`config.mk`:
```
export PLATFORM = asap7
export DESIGN_NAME = lt24_image_blitter
export DESIGN_NICKNAME = d
export VERILOG_FILES = /design/src/rtl/lt24_image_blitter.sv
export SDC_FILE = /design/constraint.sdc
export NUM_CORES = 1
export LEC_CHECK = 0
export BUFFER_PORTS_ARGS = -buffer_cell BUFx4_ASAP7_75t_R
export CAP_MARGIN = 20
export CORE_ASPECT_RATIO = 1.25
export CORE_MARGIN = 2.5
export CORE_UTILIZATION = 49
export CORNER = BC
export CTS_BUF_LIST = BUFx16f_ASAP7_75t_R
export DETAILED_ROUTE_END_ITERATION = 16
export GPL_ROUTABILITY_DRIVEN = 0
export GPL_TIMING_DRIVEN = 0
export PLACE_DENSITY = 0.72
export REMOVE_ABC_BUFFERS = 1
export SLEW_MARGIN = 20
export SYNTH_ARGS = -nofsm -noshare
export SYNTH_HDL_FRONTEND = slang
export SYNTH_SLANG_ARGS = --single-unit
```
`constraint.sdc`:
```
# times in ps, capacitances in fF
create_clock -name clock -period 610 [get_ports clock]
set_input_delay 61 -clock clock [delete_from_list [all_inputs] [get_ports clock]]
set_output_delay 61 -clock clock [all_outputs]
set_load 0.5 [all_outputs]
```
`src/rtl/lt24_image_blitter.sv`:
```
// Raster-order full-frame pixel generator: a scaled image window fetched from a synchronous ROM,
// background colour elsewhere. One pixel per FETCH/WAIT/PRESENT pass, held in PRESENT until accepted.
module lt24_image_blitter #(
  parameter int          LCD_WIDTH   = 240,
  parameter int          LCD_HEIGHT  = 320,
  parameter int          PIC_X_START = 60,
  parameter int          PIC_Y_START = 0,
  parameter int          PIC_WIDTH   = 60,
  parameter int          PIC_HEIGHT  = 320,
  parameter int          X_SHIFT     = 1,
  parameter int          Y_SHIFT     = 0,
  parameter int          NUM_IMAGES  = 4,
  parameter int          ROM_AW      = 17,
  parameter int          ROM_LATENCY = 2,
  parameter logic [15:0] BACK_COLOR  = 16'h0000
) (
  input  logic              clock,
  input  logic              globalReset,
  input  logic              resetApp,
  input  logic              run,
  input  logic [1:0]        imageSel,
  input  logic              pixelReady,
  output logic              pixelWrite,
  output logic [7:0]        xAddr,
  output logic [8:0]        yAddr,
  output logic [15:0]       pixelData,
  output logic [ROM_AW-1:0] romAddr,
  input  logic [15:0]       romData,
  output logic              frameDone,
  output logic              busy
);

  localparam int CW = (ROM_LATENCY > 1) ? $clog2(ROM_LATENCY) : 1;
  localparam logic [CW-1:0]     WAIT_LAST = CW'(ROM_LATENCY - 1);
  localparam logic [7:0]        X_LAST    = 8'(LCD_WIDTH - 1);
  localparam logic [8:0]        Y_LAST    = 9'(LCD_HEIGHT - 1);
  localparam logic [ROM_AW-1:0] IMG_WORDS = ROM_AW'(PIC_WIDTH * PIC_HEIGHT);
  localparam logic [ROM_AW-1:0] PIC_W_A   = ROM_AW'(PIC_WIDTH);

  typedef enum logic [1:0] {ST_IDLE, ST_FETCH, ST_WAIT, ST_PRESENT} state_t;

  state_t            state_q;
  logic [7:0]        x_q;
  logic [8:0]        y_q;
  logic [1:0]        sel_q;
  logic [ROM_AW-1:0] rom_addr_q;
  logic [15:0]       pix_q;
  logic              write_q, done_q, busy_q, in_win_q;
  logic [CW-1:0]     wait_q;

  logic [31:0]       x_off, y_off;
  logic              in_win;
  logic [ROM_AW-1:0] addr_d;
  logic [1:0]        sel_d;

  // Offsets wrap to huge values left of / above the window, so one unsigned compare covers both edges.
  always_comb begin
    x_off  = 32'(x_q) - 32'(PIC_X_START);
    y_off  = 32'(y_q) - 32'(PIC_Y_START);
    in_win = (x_off < 32'(PIC_WIDTH << X_SHIFT)) && (y_off < 32'(PIC_HEIGHT << Y_SHIFT));
    addr_d = ROM_AW'(sel_q) * IMG_WORDS + ROM_AW'(y_off >> Y_SHIFT) * PIC_W_A
           + ROM_AW'(x_off >> X_SHIFT);
    sel_d  = (32'(imageSel) < 32'(NUM_IMAGES)) ? imageSel : 2'd0;
  end

  always_ff @(posedge clock or posedge globalReset) begin
    if (globalReset) begin
      state_q    <= ST_IDLE;
      x_q        <= '0;
      y_q        <= '0;
      sel_q      <= '0;
      rom_addr_q <= '0;
      pix_q      <= BACK_COLOR;
      write_q    <= 1'b0;
      done_q     <= 1'b0;
      busy_q     <= 1'b0;
      in_win_q   <= 1'b0;
      wait_q     <= '0;
    end else if (resetApp) begin
      state_q    <= ST_IDLE;
      x_q        <= '0;
      y_q        <= '0;
      sel_q      <= '0;
      rom_addr_q <= '0;
      pix_q      <= BACK_COLOR;
      write_q    <= 1'b0;
      done_q     <= 1'b0;
      busy_q     <= 1'b0;
      in_win_q   <= 1'b0;
      wait_q     <= '0;
    end else begin
      done_q <= 1'b0;
      case (state_q)
        ST_IDLE: begin
          if (run) begin
            sel_q   <= sel_d;
            busy_q  <= 1'b1;
            state_q <= ST_FETCH;
          end
        end
        ST_FETCH: begin
          rom_addr_q <= in_win ? addr_d : '0;
          in_win_q   <= in_win;
          wait_q     <= '0;
          state_q    <= ST_WAIT;
        end
        ST_WAIT: begin
          if (wait_q == WAIT_LAST) begin
            pix_q   <= in_win_q ? romData : BACK_COLOR;
            write_q <= 1'b1;
            state_q <= ST_PRESENT;
          end else begin
            wait_q <= wait_q + CW'(1);
          end
        end
        ST_PRESENT: begin
          if (pixelReady) begin
            write_q <= 1'b0;
            state_q <= ST_FETCH;
            if (x_q == X_LAST) begin
              x_q <= '0;
              if (y_q == Y_LAST) begin
                y_q    <= '0;
                done_q <= 1'b1;
                if (run) begin
                  sel_q <= sel_d;
                end else begin
                  busy_q  <= 1'b0;
                  state_q <= ST_IDLE;
                end
              end else begin
                y_q <= y_q + 9'd1;
              end
            end else begin
              x_q <= x_q + 8'd1;
            end
          end
        end
        default: state_q <= ST_IDLE;
      endcase
    end
  end

  assign pixelWrite = write_q;
  assign xAddr      = x_q;
  assign yAddr      = y_q;
  assign pixelData  = pix_q;
  assign romAddr    = rom_addr_q;
  assign frameDone  = done_q;
  assign busy       = busy_q;

endmodule

```
==> results of run 1 <==
[area by class of cell]
type	instances	area [um^2]	share of cell area, %
inverter	89	4.07	4.78
tap	96	2.80	3.29
clock inverter	7	0.539	0.634
timing repair buffer	83	8.59	10.1
clock buffer	9	2.89	3.39
tie	59	2.58	3.03
multi-input combinational	343	41.3	48.5
sequential	59	22.4	26.3
[synth_stat cells, types with 8 or more instances]
master,count,share of area (%)
AO32x1_ASAP7_75t_R,10,1.7
XNOR2x2_ASAP7_75t_R,39,9.0
OR2x2_ASAP7_75t_R,15,1.9
INVx1_ASAP7_75t_R,86,5.4
OR3x1_ASAP7_75t_R,25,3.1
OA211x2_ASAP7_75t_R,11,1.8
AO21x1_ASAP7_75t_R,29,3.6
FAx1_ASAP7_75t_R,19,5.6
OA21x2_ASAP7_75t_R,12,1.8
AND2x2_ASAP7_75t_R,23,2.9
DFFASRHQNx1_ASAP7_75t_R,59,32
XOR2x2_ASAP7_75t_R,8,1.8
BUFx2_ASAP7_75t_R,16,1.7
AND3x1_ASAP7_75t_R,21,2.6
AO22x1_ASAP7_75t_R,27,5.1
NAND2x1_ASAP7_75t_R,21,2.6
MAJx2_ASAP7_75t_R,9,1.7
NOR2x1_ASAP7_75t_R,19,2.4
[where the power goes]
part / total (W) / internal [W] / switching, W
clock network: 0.000216 / 0.000139 / 0.0000763
registers: 0.0000881 / 0.0000843 / 0.00000372
logic: 0.0000752 / 0.0000377 / 0.0000374
total: 0.000379 / 0.000262 / 0.000117
[worst register-to-register path: stages, from the launching register on]
cell and delay, ps:
DFFASRHQNx1_ASAP7_75t_R 60, INVx1_ASAP7_75t_R 38, FAx1_ASAP7_75t_R 53, FAx1_ASAP7_75t_R 56
OA211x2_ASAP7_75t_R 52, AO21x1_ASAP7_75t_R 27, AO21x1_ASAP7_75t_R 19, AND2x2_ASAP7_75t_R 14
XNOR2x2_ASAP7_75t_R 20, FAx1_ASAP7_75t_R 67, INVx1_ASAP7_75t_R 18, FAx1_ASAP7_75t_R 25
OR3x1_ASAP7_75t_R 26, AO32x1_ASAP7_75t_R 27, AO211x2_ASAP7_75t_R 20, AO22x2_ASAP7_75t_R 21
NAND3x1_ASAP7_75t_R 12, AO32x1_ASAP7_75t_R 19
[through the flow]
step	util (%)	total power [W]
floorplan	-	0.000151
detailed placement	59.1	0.000165
global route	62.0	0.000388
CTS	61.7	0.000380
finish	62.0	0.000379
global placement	58.9	0.000163
[metal layers]
metal | track usage [%] | part of all wire [%]
M5 | 1.93 | 4.3
M3 | 13.4 | 53
M2 | 12.2 | 34
M7 | 0 | 0
M6 | 0 | 0
M4 | 2.21 | 8.1
[cells in the final DEF, fill, tap and decap left out, drive strengths merged, types with 4 or more instances in the layout]
| cell | count |
|---|---|
| INV | 96 |
| BUF | 92 |
| DFFASRHQN | 59 |
| TIEHI | 59 |
| XNOR2 | 42 |
| AO21 | 29 |
| AO22 | 29 |
| OR3 | 25 |
| AND2 | 23 |
| NAND2 | 22 |
| AND3 | 21 |
| NOR2 | 19 |
| FA | 19 |
| OR2 | 17 |
| OA21 | 12 |
| OA211 | 11 |
| AO32 | 10 |
| MAJ | 9 |
| XOR2 | 8 |
| AOI21 | 6 |
| OAI21 | 5 |
| OR4 | 4 |
| AOI211 | 4 |
| AO211 | 4 |
| OAI22 | 4 |
| NAND3 | 4 |
[kinds of logic after synthesis]
logic type | count (synthesis) | share of synthesized area, %
AOI/OAI and AO/OA | 121 | 21.2
adders and majority gates | 28 | 7.27
xor gates and xnor gates | 50 | 11.6
and+or+nand+nor | 144 | 19.3
other | 1 | 0.0629
buffers and inverters | 110 | 8.47
DFF | 59 | 32.1
[registers in the layout, indices dropped and copies added, names as in the netlist, 2 cells and up]
signal,cells
state_q,2
xAddr,8
yAddr,9
pixelData,16
romAddr,17
sel_q,2
[repair_timing]
action	4_1_cts	5_1_grt
endpoints found under the setup margin	2	3
pin swaps	1	1
setup buffers	2	5
[final timing paths]
check	slack (ps)	cells past startpoint	start	endpoint
setup / recovery	21	17	yAddr[2]	romAddr[14]
hold / removal	39	1	romAddr[10]	romAddr[10]
setup reg to reg	21	17	yAddr[2]	romAddr[14]
hold reg to reg	39	1	romAddr[10]	romAddr[10]
max in group asynchronous	495	3	globalReset	yAddr[5]
min in group asynchronous	49	2	globalReset	romAddr[15]
==> run_results.csv, run 1 <==
group,metric,value,unit
run_status,status,"finished, final reports clean",
timing,clock_skew,4.55,ps
logic_synthesis,synth_flop_cell,"DFFASRHQNx1_ASAP7_75t_R",
route,dr_wl_m3,783,um
finish,final_layout_size_suffix_gt1_share,36.2,%
finish,area_grow_syn2layout,22.3,%
floorplanning,floorplan.rows,48,
clocking,htree_num_levels,3,
clocking,cts.sink_count,59,
floorplanning,core_region_area,137,um^2
timing,grt_setup_unrepaired,"false",
setup_path,worstPathMaxFanout,8,
global_route,first_global_vias,4725,
global_route,grt_pass1_wl,2.36,mm
clocking,clk_path_buf_depth,2,
route,via_count,5022,
place,hpwl,1.19,mm
finish,fill_cells,722,
finish,fin_nets,686,
timing,tightestPinTransition,136,ps
floorplanning,starting_density_of_the_core,50.7,%
power_and_ir_drop,total_leakage_power,52.1,nW
power_and_ir_drop,cellPowerDensity,4450,nW/um^2
floorplanning,die-height,18.3,um
setup_path,cp_data_required_time,630,ps
finish,antenna_cells_inserted,0,
timing,finalHoldViolations,0,
timing,max-slew-margin-rel,57.6,%
clocking,clk_pin_slew,10,ps
timing,timing.setup.tns,0,ps
global_route,grt.total_usage,6.17,%
logic_synthesis,mapped_avg_cell_area,0.136,um^2
setup_path,setup_cp_type,"register to register",
timing,period_needed,589,ps
route,drc,0,
timing,final_critical_path_setup_slack,20.5,ps
route,drt_wirelength,1.47,mm
finish,post-route-cell-area,85.1,um^2
clocking,cts_root_buffer,"BUFx16f_ASAP7_75t_R",
clocking,tritoncts,"built",
setup_path,arrival,609,ps
clocking,cts.repair.resized,0,
route,detailed_routing_wirelength_on_m2,506,um
timing,max_clock_freq,1700,MHz
clocking,clock_network_latency_to_the_later_pin_of_the_worst_skew_pair,37,ps
logic_synthesis,netlist_instances,513,
place,numPortBuffers,75,
place,place_inst,722,
place,area_of_placed_instances,81.1,um^2
logic_synthesis,yosysUniqueCellTypes,43,
setup_path,cp_common_cell,"FAx1_ASAP7_75t_R",
worst_hold_path,worstHoldPathType,"register to register",
place,dp_worst_setup_slack,-3.05,ps
clocking,cts_hold_buffers,0,
floorplanning,io_pins,76,
job,cap_viol_max_count,0,
logic_synthesis,postSynth.asyncResetShare,100,%
logic_synthesis,synth_area,69.6,um^2
global_route,maximum_number_of_pins_on_one_net_before_global_route_repair,34,
route,m4_wirelength,119,um
timing,part_of_the_cycle_the_worst_path_needs,96.6,%
setup_path,slowest_stage,"FAx1_ASAP7_75t_R",
logic_synthesis,synth.yosys.seq_area_share,32.1,%
setup_path,critical-path-max-stage-delay,66,ps
timing,setup_viol_count_final,0,
route,dr.first_iter.drc_count,165,
setup_path,worst-path-buf-inv,2,
logic_synthesis,ys_seq_elements,59,
floorplanning,fp.dieW,15.7,um
setup_path,worst_setup_start_kind,"register",
route,detail_route.first_pass.iterations,2,
logic_synthesis,yosys_warnings,1,
setup_path,worst_path_dominant_cell_family,"adder cells",
timing,final_max_slew_viol_count,0,
route,routed_via_density,6.74,
route,route.detailed.wl_per_inst,1.98,um
setup_path,worst_setup_ep_type,"register",
timing,hold_slack,39.3,ps
setup_path,crit_chain,"INVx1 > FAx1 > FAx1 > OA211x2 > AO21x1 > AO21x1 > AND2x2 > XNOR2x2 > FAx1 > INVx1 > FAx1 > OR3x1 > AO32x1 > AO211x2 > AO22x2 > NAND3x1 > AO32x1",
floorplanning,die_area,287,um^2
finish,stdcell_count,745,
global_route,grt_overflow,0,
clocking,cts_bufs_inserted,9,
power_and_ir_drop,irDropWorstVdd,0.00319,V
route,antenna_left,0,
(Power assumes the default switching activity.)
==> run 2, diff against run 1 <==
--- a/config.mk
+++ b/config.mk
@@ -5,6 +5,7 @@
 export SDC_FILE = /design/constraint.sdc
 export NUM_CORES = 1
 export LEC_CHECK = 0
+export ABC_AREA = 1
 export BUFFER_PORTS_ARGS = -buffer_cell BUFx4_ASAP7_75t_R
 export CAP_MARGIN = 20
 export CORE_ASPECT_RATIO = 1.25
==> run 2 against run 1 <==
Synthesized cell count increased by 5.7%. Sequential share of layout area increased by 0.20 points. Highest routed layer unchanged. Critical path depth increased by 3. Non-clock buffer count decreased by 6. Combinational power increased by 120%. Global-route usage decreased by 0.14 points.
==> run_results.csv, run 2 <==
group,metric,value,unit
place,hpwl,1.16,mm
route,detailed_routing_wirelength_on_m2,496,um
finish,largest_register_ff_count,17,
logic_synthesis,yosys.area.top_type,"DFFASRHQNx1_ASAP7_75t_R",
finish,area_grow_syn2layout,23.3,%
route,detail_route.first_pass.iterations,4,
route,drc,0,
finish,final_layout_size_suffix_gt1_share,26.6,%
clocking,clk_path_buf_depth,2,
timing,timing.setup.tns,0,ps
floorplanning,core_region_area,136,um^2
timing,final_max_slew_viol_count,0,
finish,stdcell_count,777,
power_and_ir_drop,irDropWorstVdd,0.00299,V
setup_path,worst_setup_ep_type,"register",
place,numPortBuffers,75,
global_route,grt_overflow,0,
finish,mostFrequentLayoutCell,"INVx1_ASAP7_75t_R",
run_status,status,"finished, final reports clean",
clocking,tritoncts,"built",
clocking,clk_pin_slew,9,ps
place,area_of_placed_instances,81.0,um^2
route,m4_wirelength,113,um
route,route.detailed.wl_per_inst,1.77,um
timing,max-slew-margin-rel,70.8,%
logic_synthesis,netlist_top_cells_count,"INVx1_ASAP7_75t_R (123), DFFASRHQNx1_ASAP7_75t_R (59), NOR2x1_ASAP7_75t_R (40), NAND2x1_ASAP7_75t_R (35)",
route,routed_via_density,6.22,
setup_path,worstPathMaxFanout,8,
global_route,m2_usage,12.6,%
finish,fill_cells,735,
clocking,cts.repair.resized,0,
setup_path,internal_reg_to_reg_setup_slack,50,ps
power_and_ir_drop,total_leakage_power,49.6,nW
timing,tightestPinTransition,93.5,ps
setup_path,cp_data_required_time,631,ps
finish,antenna_cells_inserted,0,
logic_synthesis,netlist.area_leader.share,32.7,%
setup_path,worst_setup_start_kind,"register",
global_route,grt.m3_usage,12.8,%
timing,period_needed,560,ps
finish,multi_input_area,39.2,um^2
global_route,first_global_vias,4696,
route,dr_wl_m3,696,um
clocking,post_cts_setup_buffers,0,
timing,clock_skew,2.69,ps
clocking,cts_hold_buffers,0,
route,antenna_left,0,
clocking,cts.sink_count,59,
clocking,cts_root_buffer,"BUFx16f_ASAP7_75t_R",
clocking,cts_bufs_inserted,9,
global_route,grt_pass1_wl,2.26,mm
clocking,htree_num_levels,3,
setup_path,setup_cp_type,"register to register",
place,dp_worst_setup_slack,52.7,ps
floorplanning,starting_density_of_the_core,50.2,%
logic_synthesis,ys_seq_elements,59,
logic_synthesis,yosysUniqueCellTypes,38,
route,dr.first_iter.drc_count,98,
power_and_ir_drop,cellPowerDensity,5720,nW/um^2
logic_synthesis,postSynth.asyncResetShare,100,%
logic_synthesis,netlist_instances,542,
logic_synthesis,yosys_warnings,1,
place,place_inst,761,
global_route,maximum_number_of_pins_on_one_net_before_global_route_repair,24,
floorplanning,die_area,284,um^2
route,drt_wirelength,1.38,mm
logic_synthesis,synth_area,68.5,um^2
setup_path,arrival,581,ps
logic_synthesis,mapped_avg_cell_area,0.126,um^2
logic_synthesis,synth_flop_cell,"DFFASRHQNx1_ASAP7_75t_R",
global_route,grt.total_usage,6.03,%
floorplanning,floorplan.rows,48,
route,via_count,4835,
clocking,clock_network_latency_to_the_later_pin_of_the_worst_skew_pair,37,ps
floorplanning,die-height,18.2,um
floorplanning,io_pins,76,
job,cap_viol_max_count,0,
global_route,busiest_layer,"M3",
logic_synthesis,synthMostInstantiatedCell,"INVx1_ASAP7_75t_R",
timing,part_of_the_cycle_the_worst_path_needs,91.8,%
floorplanning,fp.dieW,15.6,um
finish,register_area,22.4,um^2
timing,final_critical_path_setup_slack,49.9,ps
logic_synthesis,ys_top_cells_by_area,"DFFASRHQNx1_ASAP7_75t_R (33%), INVx1_ASAP7_75t_R (7.9%), XOR2x2_ASAP7_75t_R (7.5%)",
worst_hold_path,worstHoldPathType,"register to register",
timing,grt_setup_unrepaired,"false",
timing,finalHoldViolations,0,
timing,setup_viol_count_final,0,
global_route,groute.layer.m4.usage,1.61,%
timing,max_clock_freq,1790,MHz
logic_synthesis,synth.yosys.seq_area_share,32.7,%
finish,fin_nets,718,
finish,most-common-layout-cells,"INVx1_ASAP7_75t_R (122), BUFx4_ASAP7_75t_R (75), DFFASRHQNx1_ASAP7_75t_R (59), TIEHIx1_ASAP7_75t_R (59), NOR2x1_ASAP7_75t_R (40)",
finish,post-route-cell-area,84.5,um^2
run 2: cells by family after synthesis:
kind of cell,count (synthesis),share of synthesized area [%]
AOI/OAI and AO/OA,127,21.0
DFF,59,32.7
xor gates and xnor gates,37,8.67
adders and majority gates,21,6.05
other,1,0.0639
and+or+nand+nor,156,21.5
buffers and inverters,141,10.1
run 2: worst max-delay path: stages (launching register included):
cell	delay, ps
DFFASRHQNx1_ASAP7_75t_R	59
INVx2_ASAP7_75t_R	32
FAx1_ASAP7_75t_R	50
FAx1_ASAP7_75t_R	76
INVx1_ASAP7_75t_R	36
XOR2x2_ASAP7_75t_R	36
XOR2x2_ASAP7_75t_R	27
XOR2x2_ASAP7_75t_R	27
FAx1_ASAP7_75t_R	18
FAx1_ASAP7_75t_R	31
INVx1_ASAP7_75t_R	12
MAJx2_ASAP7_75t_R	22
INVx1_ASAP7_75t_R	9
FAx1_ASAP7_75t_R	13
INVx1_ASAP7_75t_R	19
AOI21x1_ASAP7_75t_R	12
NOR2x1_ASAP7_75t_R	10
NOR2x1_ASAP7_75t_R	12
OAI21x1_ASAP7_75t_R	18
OAI21x1_ASAP7_75t_R	10
OAI21x1_ASAP7_75t_R	10
run 2: per-stage QoR:
step | hold WS, ps | utilization [%] | power (W)
after global routing | 39.9 | 61.9 | 0.000500
after floorplan | 36.9 | - | 0.000243
final | 39.1 | 61.9 | 0.000483
after detailed placement | 39.0 | 59.3 | 0.000265
after global placement | 38.1 | 58.9 | 0.000261
after CTS | 39.3 | 61.9 | 0.000485
run 2: final timing paths:
check / start / to / depth (start not counted)
max in group asynchronous: globalReset / xAddr[2] / 4
setup reg to reg: yAddr[3] / romAddr[14] / 20
hold / removal: busy / busy / 1
min in group asynchronous: globalReset / romAddr[9] / 2
setup / recovery: yAddr[3] / romAddr[14] / 20
hold reg to reg: busy / busy / 1
run 2: area by class of cell:
type	instances	share of cell area, %
Multi-Input combinational cell	341	46.4
Tap cell	96	3.31
Timing Repair Buffer	77	9.75
Clock inverter	7	0.725
Inverter	129	6.89
Clock buffer	9	3.42
Sequential cell	59	26.5
Tie cell	59	3.06
run 2: report_power, final:
part,total (W),internal (W),switching (W)
Sequential,0.0000957,0.0000886,0.00000713
Combinational,0.000167,0.0000725,0.0000947
Clock,0.000220,0.000141,0.0000797
Total,0.000483,0.000302,0.000181
run 2: layer usage:
layer / part of all wire (%) / up-vias
M1: - / 1892
M2: 36 / 2631
M3: 51 / 255
M4: 8.2 / 57
M5: 5.0 / 0
M6: 0 / 0
M7: 0 / -
==> run 3, diff against run 2 <==
--- a/config.mk
+++ b/config.mk
@@ -10,13 +10,13 @@
 export CAP_MARGIN = 20
 export CORE_ASPECT_RATIO = 1.25
 export CORE_MARGIN = 2.5
-export CORE_UTILIZATION = 49
+export CORE_UTILIZATION = 45
 export CORNER = BC
 export CTS_BUF_LIST = BUFx16f_ASAP7_75t_R
 export DETAILED_ROUTE_END_ITERATION = 16
 export GPL_ROUTABILITY_DRIVEN = 0
 export GPL_TIMING_DRIVEN = 0
-export PLACE_DENSITY = 0.72
+export PLACE_DENSITY = 0.68
 export REMOVE_ABC_BUFFERS = 1
 export SLEW_MARGIN = 20
 export SYNTH_ARGS = -nofsm -noshare
==> run 3 against run 2 <==
Combinational power about the same. Cell count grew 0.39%. Clock skew is 2.5 ps higher. Design area about the same. Critical path type unchanged. Largest power group unchanged.
==> run_results.csv, run 3 (same netlist as run 2, synthesis figures left out) <==
group,metric,value,unit
setup_path,worst-path-buf-inv,5,
clocking,cts_hold_buffers,0,
finish,post-route-cell-area,84.5,um^2
setup_path,slowest_stage,"FAx1_ASAP7_75t_R",
finish,mostFrequentLayoutCell,"INVx1_ASAP7_75t_R",
clocking,cts.repair.resized,0,
timing,max-slew-margin-rel,70.9,%
global_route,grt_overflow,0,
setup_path,worst_setup_start_kind,"register",
global_route,maximum_number_of_pins_on_one_net_before_global_route_repair,34,
global_route,grt_pass1_wl,2.25,mm
route,antenna_left,0,
floorplanning,io_pins,76,
timing,final_critical_path_setup_slack,52.6,ps
finish,fill_cells,845,
finish,largest_register_ff_count,17,
timing,clock_skew,5.19,ps
setup_path,crit_chain,"INVx2 > FAx1 > FAx1 > INVx1 > XOR2x2 > XOR2x2 > XOR2x2 > FAx1 > FAx1 > INVx1 > MAJx2 > INVx1 > FAx1 > INVx1 > AOI21x1 > NOR2x1 > NOR2x1 > OAI21x1 > OAI21x1 > OAI21x1",
place,hpwl,1.17,mm
place,numPortBuffers,75,
floorplanning,starting_density_of_the_core,46.3,%
timing,max_clock_freq,1790,MHz
timing,timing.setup.tns,0,ps
setup_path,crit_cells,20,
clocking,post_cts_setup_buffers,0,
finish,antenna_cells_inserted,0,
place,area_of_placed_instances,80.8,um^2
power_and_ir_drop,cellPowerDensity,5730,nW/um^2
clocking,cts_root_buffer,"BUFx16f_ASAP7_75t_R",
timing,grt_setup_unrepaired,"false",
clocking,clock_network_latency_to_the_later_pin_of_the_worst_skew_pair,39,ps
timing,hold_slack,38.2,ps
power_and_ir_drop,total_power,0.000484,W
setup_path,worstPathMaxFanout,8,
setup_path,cp_data_required_time,631,ps
timing,part_of_the_cycle_the_worst_path_needs,91.4,%
route,route.detailed.wl_per_inst,1.80,um
route,dr_wl_m3,721,um
timing,setup_viol_count_final,0,
setup_path,worst_setup_ep_type,"register",
setup_path,r2r_cells,20,
clocking,clk_path_buf_depth,2,
route,top_layer,"M5",
global_route,first_global_vias,4467,
finish,most-common-layout-cells,"INVx1_ASAP7_75t_R (122), BUFx4_ASAP7_75t_R (75), DFFASRHQNx1_ASAP7_75t_R (59), TIEHIx1_ASAP7_75t_R (59), NOR2x1_ASAP7_75t_R (40)",
clocking,htree_num_levels,3,
timing,final_max_slew_viol_count,0,
clocking,cts.sink_count,59,
worst_hold_path,holdPathStages,1,
run_status,status,"finished, final reports clean",
job,cap_viol_max_count,0,
route,drt_wirelength,1.40,mm
global_route,grt.total_usage,5.70,%
place,dp_worst_setup_slack,54.8,ps
clocking,tritoncts,"built",
finish,final_layout_size_suffix_gt1_share,26.5,%
floorplanning,floorplan.rows,50,
setup_path,cp_common_cell,"FAx1_ASAP7_75t_R",
setup_path,critical-path-max-stage-delay,73,ps
worst_hold_path,worstHoldPathType,"register to register",
floorplanning,core_region_area,148,um^2
finish,area_grow_syn2layout,23.4,%
setup_path,arrival,578,ps
clocking,cts_bufs_inserted,9,
clocking,clk_pin_slew,9,ps
timing,tightestPinTransition,93.0,ps
finish,fin_nets,717,
route,dr.first_iter.drc_count,101,
route,routed_via_density,6.23,
route,m4_wirelength,94,um
timing,finalHoldViolations,0,
route,via_count,4863,
power_and_ir_drop,irDropWorstVdd,0.00280,V
route,drc,0,
floorplanning,die_area,301,um^2
setup_path,worst_path_dominant_cell_family,"adder cells",
power_and_ir_drop,total_leakage_power,49.4,nW
route,detail_route.first_pass.iterations,2,
route,detailed_routing_wirelength_on_m2,516,um
floorplanning,fp.dieW,16.0,um
finish,register_area,22.4,um^2
finish,multi_input_area,39.2,um^2
timing,period_needed,557,ps
setup_path,setup_cp_type,"register to register",
floorplanning,die-height,18.8,um
-- run 3: layout make-up --
cell class / instances / share of cell area [%]
clock buffer: 9 / 3.41
tie: 59 / 3.05
sequential: 59 / 26.5
timing repair buffer: 76 / 9.43
tap: 100 / 3.45
multi-input combinational: 341 / 46.3
inverter: 129 / 6.88
clock inverter: 7 / 0.983
-- run 3: routing by layer --
| layer | vias to the layer above | global-route usage, % |
|---|---|---|
| M7 | - | 0 |
| M5 | 0 | 1.81 |
| M6 | 0 | 0 |
| M4 | 56 | 1.78 |
| M3 | 197 | 12.2 |
| M2 | 2720 | 11.8 |
| M1 | 1890 | - |
-- run 3: path summary, 6_finish.rpt --
kind                                to  slack [ps]   startpoint
setup reg to reg           romAddr[14]          53     yAddr[3]
setup / recovery           romAddr[14]          53     yAddr[3]
max in group asynchronous     yAddr[5]         495  globalReset
hold reg to reg                   busy          38         busy
min in group asynchronous  romAddr[16]          48  globalReset
hold / removal                    busy          38         busy
-- run 3: worst reg2reg max path, stage by stage, from the launching register on --
cell and delay (ps):
DFFASRHQNx1_ASAP7_75t_R 59, INVx2_ASAP7_75t_R 33, FAx1_ASAP7_75t_R 51, FAx1_ASAP7_75t_R 73
INVx1_ASAP7_75t_R 35, XOR2x2_ASAP7_75t_R 36, XOR2x2_ASAP7_75t_R 27, XOR2x2_ASAP7_75t_R 27
FAx1_ASAP7_75t_R 18, FAx1_ASAP7_75t_R 31, INVx1_ASAP7_75t_R 12, MAJx2_ASAP7_75t_R 23
INVx1_ASAP7_75t_R 9, FAx1_ASAP7_75t_R 14, INVx1_ASAP7_75t_R 19, AOI21x1_ASAP7_75t_R 12
NOR2x1_ASAP7_75t_R 10, NOR2x1_ASAP7_75t_R 12, OAI21x1_ASAP7_75t_R 17, OAI21x1_ASAP7_75t_R 10
OAI21x1_ASAP7_75t_R 11
-- run 3: power breakdown --
| group | switching, W | internal (W) |
|---|---|---|
| clock network | 0.0000810 | 0.000141 |
| logic | 0.0000946 | 0.0000719 |
| registers | 0.00000723 | 0.0000885 |
-- run 3: metrics by stage --
stage,std cells,util (%)
floorplan,588,-
global placement,763,54.4
detailed placement,764,54.6
CTS,780,57.1
global route,780,57.1
finish,780,57.1
